$ cat config.mk
export PLATFORM = ihp-sg13g2
export DESIGN_NAME = hazard_info_pipe
export DESIGN_NICKNAME = d
export VERILOG_FILES = /design/src/rtl/hazard_info_pipe.sv
export SDC_FILE = /design/constraint.sdc
export NUM_CORES = 1
export LEC_CHECK = 0
export BUFFER_PORTS_ARGS = -buffer_cell sg13g2_buf_2
export CORE_ASPECT_RATIO = 1.1
export CORE_UTILIZATION = 52
export CTS_CLUSTER_DIAMETER = 50
export DETAILED_ROUTE_END_ITERATION = 6
export MAX_ROUTING_LAYER = Metal4
export PLACE_DENSITY = 0.85
export SYNTH_ARGS = -nofsm -noshare
export SYNTH_HDL_FRONTEND = slang
export SYNTH_SLANG_ARGS = --single-unit
export TNS_END_PERCENT = 30
$ cat constraint.sdc
create_clock -name clk -period 1.8 [get_ports clk]
set_input_delay 0.18 -clock clk [delete_from_list [all_inputs] [get_ports clk]]
set_output_delay 0.18 -clock clk [all_outputs]
set_load 0.01 [all_outputs]
$ cat src/rtl/hazard_info_pipe.sv
// IF/ID instruction register, D-stage decode and E/M/W hazard-field pipeline.
// Optional stall counter: define HAZARD_STALL_CNT_EN to add Stall_Count.
module hazard_info_pipe #(
    parameter int JAL_REG = 31,
    parameter int CNT_W   = 32
) (
    input  logic             clk,
    input  logic             reset,
    input  logic [31:0]      Instr_F,
    input  logic             IF_ID_EN,
    input  logic             ID_EXE_CLR,
`ifdef HAZARD_STALL_CNT_EN
    output logic [CNT_W-1:0] Stall_Count,
`endif
    output logic [31:0]      Instr_D,
    output logic [6:0]       D_InstrType,
    output logic [6:0]       E_InstrType,
    output logic [6:0]       M_InstrType,
    output logic [6:0]       W_InstrType,
    output logic [4:0]       RS_D,
    output logic [4:0]       RT_D,
    output logic [4:0]       RS_E,
    output logic [4:0]       RT_E,
    output logic [4:0]       RT_M,
    output logic [4:0]       RegWrite_E,
    output logic [4:0]       RegWrite_M,
    output logic [4:0]       RegWrite_W
);

    localparam logic [6:0] typeR     = 7'b0000001;
    localparam logic [6:0] typeI     = 7'b0000010;
    localparam logic [6:0] typeB     = 7'b0000100;
    localparam logic [6:0] typeStore = 7'b0001000;
    localparam logic [6:0] typeLoad  = 7'b0010000;
    localparam logic [6:0] typeJl    = 7'b0100000;
    localparam logic [6:0] typeJr    = 7'b1000000;
    localparam logic [4:0] jalReg    = 5'(JAL_REG);

    typedef struct packed {
        logic [6:0] instrType;
        logic [4:0] rs;
        logic [4:0] rt;
        logic [4:0] dst;
    } exStage_t;

    logic [5:0] op;
    logic [5:0] funct;
    logic       isSpecial;
    logic [4:0] dstD;
    exStage_t   exReg;
    exStage_t   exNext;
    logic [6:0] memType;
    logic [4:0] memRt;
    logic [4:0] memDst;
    logic [6:0] wbType;
    logic [4:0] wbDst;

    assign op        = Instr_D[31:26];
    assign funct     = Instr_D[5:0];
    assign isSpecial = (op == 6'b000000);
    assign RS_D      = Instr_D[25:21];
    assign RT_D      = Instr_D[20:16];

    always_comb begin
        D_InstrType = 7'b0000000;
        unique case (1'b1)
            isSpecial && (funct == 6'b100001 || funct == 6'b100011):
                D_InstrType = typeR;
            isSpecial && (funct == 6'b001000):
                D_InstrType = typeJr;
            op == 6'b001101 || op == 6'b001111:
                D_InstrType = typeI;
            op == 6'b000100:
                D_InstrType = typeB;
            op == 6'b101011:
                D_InstrType = typeStore;
            op == 6'b100011:
                D_InstrType = typeLoad;
            op == 6'b000011:
                D_InstrType = typeJl;
            default:
                D_InstrType = 7'b0000000;
        endcase
    end

    always_comb begin
        dstD = 5'd0;
        unique case (1'b1)
            D_InstrType[0]:                  dstD = Instr_D[15:11];
            D_InstrType[1] | D_InstrType[4]: dstD = Instr_D[20:16];
            D_InstrType[5]:                  dstD = jalReg;
            default:                         dstD = 5'd0;
        endcase
    end

    assign exNext = '{instrType: D_InstrType, rs: RS_D, rt: RT_D, dst: dstD};

    always_ff @(posedge clk) begin
        if (reset) begin
            Instr_D <= 32'd0;
            exReg   <= '0;
            memType <= 7'd0;
            memRt   <= 5'd0;
            memDst  <= 5'd0;
            wbType  <= 7'd0;
            wbDst   <= 5'd0;
        end else begin
            if (IF_ID_EN)
                Instr_D <= Instr_F;
            // E re-captures D when neither loading nor clearing: duplicate issue
            exReg   <= ID_EXE_CLR ? '0 : exNext;
            memType <= exReg.instrType;
            memRt   <= exReg.rt;
            memDst  <= exReg.dst;
            wbType  <= memType;
            wbDst   <= memDst;
        end
    end

`ifdef HAZARD_STALL_CNT_EN
    always_ff @(posedge clk) begin
        if (reset)
            Stall_Count <= '0;
        else if (!IF_ID_EN && ID_EXE_CLR)
            Stall_Count <= Stall_Count + 1'b1;
    end
`endif

    assign E_InstrType = exReg.instrType;
    assign RS_E        = exReg.rs;
    assign RT_E        = exReg.rt;
    assign RegWrite_E  = exReg.dst;
    assign M_InstrType = memType;
    assign RT_M        = memRt;
    assign RegWrite_M  = memDst;
    assign W_InstrType = wbType;
    assign RegWrite_W  = wbDst;

endmodule

==> results, run 1 <==
- For this run, the leading register cell type out of synthesis is sg13g2_dfrbpq_1.
- The count of vias placed by the detailed router is 2,489.
- TritonCTS created 17 clock buffers.
- The area enclosed by the die boundary is approximately 0.02 mm^2.
- After floorplanning, the core was sized to cover 0.0110 mm^2.
- The netlist uses 20 different library cells.
- Summed over all failing endpoints, the final setup total negative slack is 0 ns.
- For the worst setup path, the data required time is about 1.6 ns.
- STA classifies the critical path startpoint as a register.
- The post-CTS clock slew at the launch and capture registers of the worst setup and hold paths is 0.03 ns.
- In this run the critical register-to-register path is captured at RegWrite_E[0].
- Entering global routing, the biggest net connects 17 pins.
- The leading cell type in the layout, fill and taps excluded is sg13g2_buf_2.
- Based on the critical path, the design can be clocked at up to roughly 700 MHz.
- Sorting the synthesized cells by area gives the leading types as sg13g2_dfrbpq_1 (69%), sg13g2_a21oi_1 (5.7%), sg13g2_nand2b_1 (5.4%).
- The routed wire length is approximately 12,000 um.
- In the layout the commonest cells are sg13g2_buf_2 (135), sg13g2_dfrbpq_1 (83), sg13g2_tiehi (83).
- The worst setup path is captured at an output port.
- The initial antenna violation count was 0.
- The global-route wire length before repair is approximately 18,000 um.
- The cell chosen for the clock root is sg13g2_buf_4.
- For this run, the slowest stage of the critical path takes around 0.25 ns.
- Of the available clock period, the critical path in the final layout requires 78.2%.
- Once the clock tree was built, the resizer swapped 0 gates to a different size.
- The number of DRC markers after the initial detailed-route iteration is ~120.
- For this run the aggregate overflow at the end of global routing stands at 0.
- The clock passes through at most 2 buffers.
- The transition time of the tightest slew-check pin is around 0.42 ns.
- The max-slew violation count came to 0.
- Among all stages on the critical path, the largest delay is contributed by sg13g2_or4_1.
- The number of antenna diodes in the final layout is 0.
- The tool flagged a number of max-cap violations equal to 0.
- The mean instance size in the synthesized netlist is 20.3 um^2.
- The number of warnings issued by yosys is 1.
- Of all nets on the critical path, the largest fanout is 5.
- The checks that failed: fanout limit.
- The routed length per instance is 22.1 um.
- For this design the top-level I/O count stands at 136.
- The run finished, with violations left.
- CTS saw 83 sinks.
- Global routing used 0% of the available Metal4 tracks.
- Across the VDD grid, the largest voltage drop is 4.57 mV.
- The synthesized design devotes to its leading area cell type roughly 69% of total area.
- For this run, the post-layout net count is around 560.
- The part of the Yosys area used for sequential elements is 69.2%.
- The number of cells traversed by the worst register-to-register path is 4.
- For this design the ratio of total power to cell area is 484 mW/mm^2.
- Headroom to the max-slew limit came out at a little over four fifths.
- The well tap count is 0.
- The largest area contributor in the netlist is sg13g2_dfrbpq_1.
- The total of fill cells in the finished design is around 500.
- The number of setup buffers added after CTS is 0.
- For the final database, setup skew stands at 0.00189 ns.
- The worst hold-check path type is input port to register.
- The critical path class is register to output port.
- After detailed routing, the number of vias per cell comes to about 4.7.
- Cells with a size suffix above 1 make up about 30% of the layout.
- For this run, the detailed router's first-pass iteration total came to 5.
- The detailed-placement wirelength estimate is 9570 um.
- For this run, the number of standard cells in the final layout without fillers is approximately 530.
- The path with the worst hold slack has its endpoint at Instr_D[18].
- The synthesis-stage register bit count is 83.
- Global routing used 20.9% of the available Metal2 tracks.
- The routability congestion estimate is between 0.7 and 0.8.
- The floorplan step set the die width to 136 um.
- The count of unresolved DRC violations after routing is 0.
- The number of max-fanout violations in the final report is 1.
- The layout-stage area growth over the synthesis result is 38.0%.
- The final number of hold-violating endpoints is 0.
- The slack of the worst reg-to-reg path is about 0.76 ns.
- TritonCTS built the clock tree.
- Global routing used a little under an eighth of the available tracks across all layers.
- For this configuration, the core starts out at a cell density of a little over half.
- The post-synthesis instance total is 290.
- The post-synthesis instance area is 0.00588 mm^2.
- The worst register-to-register path begins at Instr_D[31].
- The number of input and output port buffers inserted is around 140.
- The source-to-sink clock delay at the later pin of the worst-skew pair is between 0.3 and 0.4 ns.
- The number of buffers added to fix hold violations after cts is 0.
- The die is 146 um tall.
- Once detail routing completed, the nets flagged for antenna violations numbered 0.
- The signal on the critical path passes through or4_1 > or2_2 > nor4_2 > buf_2.
- The analysis attributes to cell leakage a power of roughly 230 nW.
- The row count is 29.
- The worst hold path begins at Instr_F[18].
- The level count of the clock H-tree is 4.
- The number of global-route vias before repair is 2,588.
- The critical path data arrival time is 1.23 ns.
- Across all hold checks on the routed design, the worst slack comes to 0.0276 ns.
- Setup violations remaining at the end of the flow were counted as 0.
- The number of placed cells counting well taps is 502.
- In this run the most used layer during global routing was Metal2.
- The worst hold path cell count is 3.
- The routing usage on Metal3 is 12.5%.
- Setup repair after global routing left no endpoint under its margin.
- The smallest clock period supported by the final layout is computed as ~1.4 ns.
metal layers:
metal / routed length [um] / part of all wire, %
Metal5: 0 / 0
Metal4: 354 / 3.0
Metal2: 6450 / 55
Metal3: 4970 / 42
per-stage QoR:
stage | setup WS [ns] | instance area, um^2 | utilization [%] | power (mW)
after detailed placement | 0.639 | 7640 | 69.2 | 2.79
after global placement | 0.673 | 7640 | 69.2 | 2.78
final | 0.393 | 8110 | 73.4 | 3.92
after floorplan | 0.806 | 6470 | - | 2.70
after CTS | 0.372 | 8110 | 73.4 | 3.96
after global routing | 0.276 | 8110 | 73.4 | 4.06
where the power goes:
part,switching [mW],internal (mW)
Clock,0.465,0.690
Combinational,0.110,0.0876
Sequential,0.0236,2.55
cell usage after synthesis, types with 2 or more instances:
library cell,instances
sg13g2_buf_1,23
sg13g2_nand2b_1,35
sg13g2_and2_1,8
sg13g2_nor2b_1,29
sg13g2_a21oi_1,37
sg13g2_o21ai_1,5
sg13g2_nor4_2,3
sg13g2_inv_1,6
sg13g2_nor3_1,3
sg13g2_nor2_1,11
sg13g2_dfrbpq_1,83
sg13g2_nand2_1,34
sg13g2_nand3b_1,2
sg13g2_or2_1,3
sg13g2_buf_4,2
sg13g2_or4_1,2
kinds of logic (layout without fill, tap and decap cells):
| logic type | Yosys count | after routing | share of synthesized area, % |
|---|---|---|---|
| AO/OA/AOI/OAI | 42 | 42 | 6.49 |
| buffers and inverters | 31 | 191 | 3.89 |
| flip-flops | 83 | 83 | 69.2 |
| other | 1 | 83 | 0.124 |
| AND/OR/NAND/NOR | 133 | 133 | 20.3 |
layout make-up:
type	instances	area (um^2)	area share [%]
clock inverter	13	70.8	0.873
inverter	6	32.7	0.403
timing repair buffer	155	1370	16.9
sequential	83	4070	50.2
multi-input combinational	175	1570	19.4
clock buffer	17	392	4.83
tie	83	602	7.43
state kept, by name, summed over array words and instances (netlist names):
signal and flops:
RegWrite_W 5, RT_M 5, RT_E 5, E_InstrType 7, RegWrite_M 5, RS_E 5
M_InstrType 7, W_InstrType 7, RegWrite_E 5, Instr_D 32
worst max path at each step:
stage,start,endpoint,depth (start not counted)
floorplan,Instr_D[31],E_InstrType[6],4
global placement,reset,Instr_D[4],6
detailed placement,reset,Instr_D[1],6
CTS,Instr_D[29],D_InstrType[6],4
global route,Instr_D[31],D_InstrType[6],4
finish,Instr_D[31],D_InstrType[6],4
worst max-delay path: cells and delay by family, from the launching register on:
family / cells / cell delay [ns]
buffers and inverters: 1 / 0.13
flip-flops: 1 / 0.20
AND/OR/NAND/NOR: 3 / 0.56
Note: power is estimated with default switching activity, not from simulation.
==> inputs of run 2 (changes only) <==
--- a/config.mk
+++ b/config.mk
@@ -7,11 +7,11 @@
 export LEC_CHECK = 0
 export BUFFER_PORTS_ARGS = -buffer_cell sg13g2_buf_2
 export CORE_ASPECT_RATIO = 1.1
-export CORE_UTILIZATION = 52
+export CORE_UTILIZATION = 49
 export CTS_CLUSTER_DIAMETER = 50
 export DETAILED_ROUTE_END_ITERATION = 6
 export MAX_ROUTING_LAYER = Metal4
-export PLACE_DENSITY = 0.85
+export PLACE_DENSITY = 0.8
 export SYNTH_ARGS = -nofsm -noshare
 export SYNTH_HDL_FRONTEND = slang
 export SYNTH_SLANG_ARGS = --single-unit
==> constraint.sdc (replaced) <==
create_clock -name clk -period 1.4 [get_ports clk]
set_input_delay 0.14 -clock clk [delete_from_list [all_inputs] [get_ports clk]]
set_output_delay 0.14 -clock clk [all_outputs]
set_load 0.01 [all_outputs]
==> results, run 2 (synthesized netlist as in run 1, its figures left out) <==
- The Metal2 layer wirelength in the final routing is about 7500 um.
- Summing all multi-input logic gate instances after layout gives ~0.0016 mm^2.
- The final total negative setup slack is 0 ns.
- Setup slack on the worst reg-to-reg path comes out at between 0.2 and 0.3 ns.
- The count of buffers added on input and output ports is 135.
- The routed length per instance is between 20 and 25 um.
- The power per cell area is just under 600 mW/mm^2.
- The leakage power is approximately 250 nW.
- In this run the worst path has a maximum fanout of 6.
- The final layout net count is just under 600.
- The floorplan step defined a core boundary enclosing around 0.012 mm^2.
- VDD sags by at most approximately 7.9 mV.
- Clock tree synthesis inserted a total of 17 buffers.
- The worst register-to-register path ends at RegWrite_E[1].
- The kind of start point of the critical path is a register.
- The detail route stage leaves a number of antenna-violating nets equal to 0.
- The worst hold path cell count is 3.
- Measured against its own limit, the worst slew margin works out to slightly below 90%.
- Across every metal layer, demand over resource in global routing totals around an eighth.
- After detailed placement, the design holds a cell count of 503.
- The total power draw is a little over 5 mW.
- The final clock skew is between 0.002 and 0.0025 ns.
- The register with the most flip-flops in the layout has 32 of them.
- For the finished layout, the period the worst path requires is between 1 and 1.5 ns.
- The critical hold path startpoint is IF_ID_EN.
- The worst hold-check path type is input port to register.
- The max-slew violation count is 0.
- The source-to-sink clock delay at the later pin of the worst-skew pair is 0.33 ns.
- The number of primary I/O pins is approximately 140.
- The tree is rooted in a sg13g2_buf_4.
- Sequential cells account for approximately 65% of the total power.
- The number of clock sinks seen by CTS is just over 80.
- The post-CTS clock slew at the launch and capture registers of the worst setup and hold paths is approximately 0.03 ns.
- The path with the worst hold slack has its endpoint at Instr_D[2].
- For this design the total switching power over the nets is slightly below 0.8 mW.
- Before antenna repair, the detailed router went through 4 iterations.
- The number of antenna diodes in the final layout is 0.
- After the first detailed-routing iteration, the DRC count stood at 135.
- The number of cells traversed by the worst register-to-register path is 5.
- The post-detailed-route via-to-cell ratio is 4.73.
- The worst setup path is of the register to output port kind.
- The post-route worst hold slack is 0.0340 ns.
- In this run switching power makes up between 10% and 20% of total power.
- The achievable frequency is 751 MHz.
- After legalization and detailed placement, the total HPWL measured slightly above 9000 um.
- The reg-to-reg startpoint is Instr_D[29].
- The layout-stage area growth over the synthesis result is 47.6%.
- The leading cell type in the layout, fill and taps excluded is sg13g2_buf_2.
- The number of global-route vias before repair is about 2,700.
- At the end of routability-driven placement, the weighted congestion stood at about 0.72.
- Setup repair after global routing left no endpoint under its margin.
- The layout has between 500 and 600 filler cells.
- The vertical extent of the die is approximately 150 um.
- The max-cap violation count is 0.
- The worst slack at placement is 0.344 ns.
- The finished layout holds 568 standard cells, fillers aside.
- The flow ran to the end, but the final reports show violations.
- Ranked by flip-flop count, first place goes to Instr_D.
- The global-route wire length before repair is 18,900 um.
- The final reports fail on fanout limit.
- The final number of hold-violating endpoints is 0.
- Summed over all nets, wire length on Metal3 after detailed routing comes to approximately 4900 um.
- The leftover overflow at the end of global routing is 0.
- The initial antenna violation count is 0.
- The number of max-fanout violations in the final report is 1.
- STA puts the critical path data required time at approximately 1.3 ns.
- The worst setup path is captured at an output port.
- The critical path data arrival time is 1.19 ns.
- The area enclosed by the die boundary is about 0.021 mm^2.
- In the finished design, the share of the clock period the worst path needs comes to a little over nine tenths.
- The footprint of the flip-flops and latches is between 0.004 and 0.005 mm^2.
- The final setup violation count is 0.
- The CTS tree is done.
- The initial utilization of the core area, before any placement, comes to 50.0%.
- The routed wire length on Metal4 is around 380 um.
- The largest net degree at the start of global routing is 17.
- The fraction of layout instances using a drive strength above 1 is around 28%.
- The clock passes through at most 2 buffers.
- Measured along the x axis, the die boundary spans 139 um.
- The internal power consumption is roughly 4.3 mW.
- The H-tree was split into 4 levels.
- The count of vias placed by the detailed router is about 2,700.
- The transition time of the tightest slew-check pin is 0.325 ns.
- The fraction of power consumed by combinational cells is between 6 and 7%.
- The initialized floorplan defines 30 standard-cell rows.
- The count of unresolved DRC violations after routing is 0.
- Setup slack closes at slightly below 0.07 ns.
- The clock network fraction of design power is just under 30%.
- The top cell types in the final layout, fill and taps aside, are sg13g2_buf_2 (135), sg13g2_tiehi (83), sg13g2_dfrbpq_1 (80).
- The routed wire length is ~13,000 um.
- Across the placement rows, the number of tap cells is 0.
==> run 2: critical path, stage by stage, from the launching register on <==
cell	delay, ns
sg13g2_dfrbpq_2	0.20
sg13g2_or4_1	0.24
sg13g2_or2_2	0.16
sg13g2_nor4_2	0.14
sg13g2_buf_2	0.13
==> run 2: stage by stage <==
step / area (um^2) / utilization (%)
floorplan: 6470 / -
global placement: 7650 / 65.1
detailed placement: 7650 / 65.1
CTS: 8650 / 73.6
global route: 8670 / 73.8
finish: 8670 / 73.8
==> run 2: timing repair <==
| action | in CTS | in global routing |
|---|---|---|
| hold buffers | 33 | 0 |
| setup buffers | 0 | 2 |
| gates resized for setup | 0 | 3 |
| hold endpoints to repair | 36 | 0 |
| setup endpoints to repair | 0 | 1 |
==> run 2: how the worst max path moves through the flow <==
stage,start,to,slack [ns],depth (start not counted)
3_5_place_dp,Instr_D[26],RegWrite_E[1],0.34,4
2_1_floorplan,Instr_D[31],E_InstrType[6],0.41,4
5_1_grt,Instr_D[4],D_InstrType[6],0.006,4
6_report,Instr_D[29],D_InstrType[6],0.07,4
4_1_cts,Instr_D[26],D_InstrType[6],0.02,4
3_3_place_gp,Instr_D[31],RegWrite_E[3],0.40,4
==> run 2: final cells by class <==
type	count	share of cell area, %
clock inverter	13	0.816
timing repair buffer	191	22.3
tie	83	6.95
multi-input combinational	175	18.1
inverter	6	0.377
clock buffer	17	4.52
sequential	83	46.9
==> run 2: routing by layer <==
metal	GRT usage (%)	part of all wire, %	up-vias
Metal1	-	-	1452
Metal2	24.1	59	1181
Metal3	11.4	38	56
Metal4	0.138	3.0	0
Metal5	-	0	-
==> run 2: power by group through the flow <==
stage               registers, mW  clock network, mW  logic, mW
detailed placement           3.34                  0      0.250
global route                 3.31               1.63      0.350
CTS                          3.30               1.53      0.307
global placement             3.33                  0      0.246
floorplan                    3.34                  0      0.128
finish                       3.30               1.50      0.319
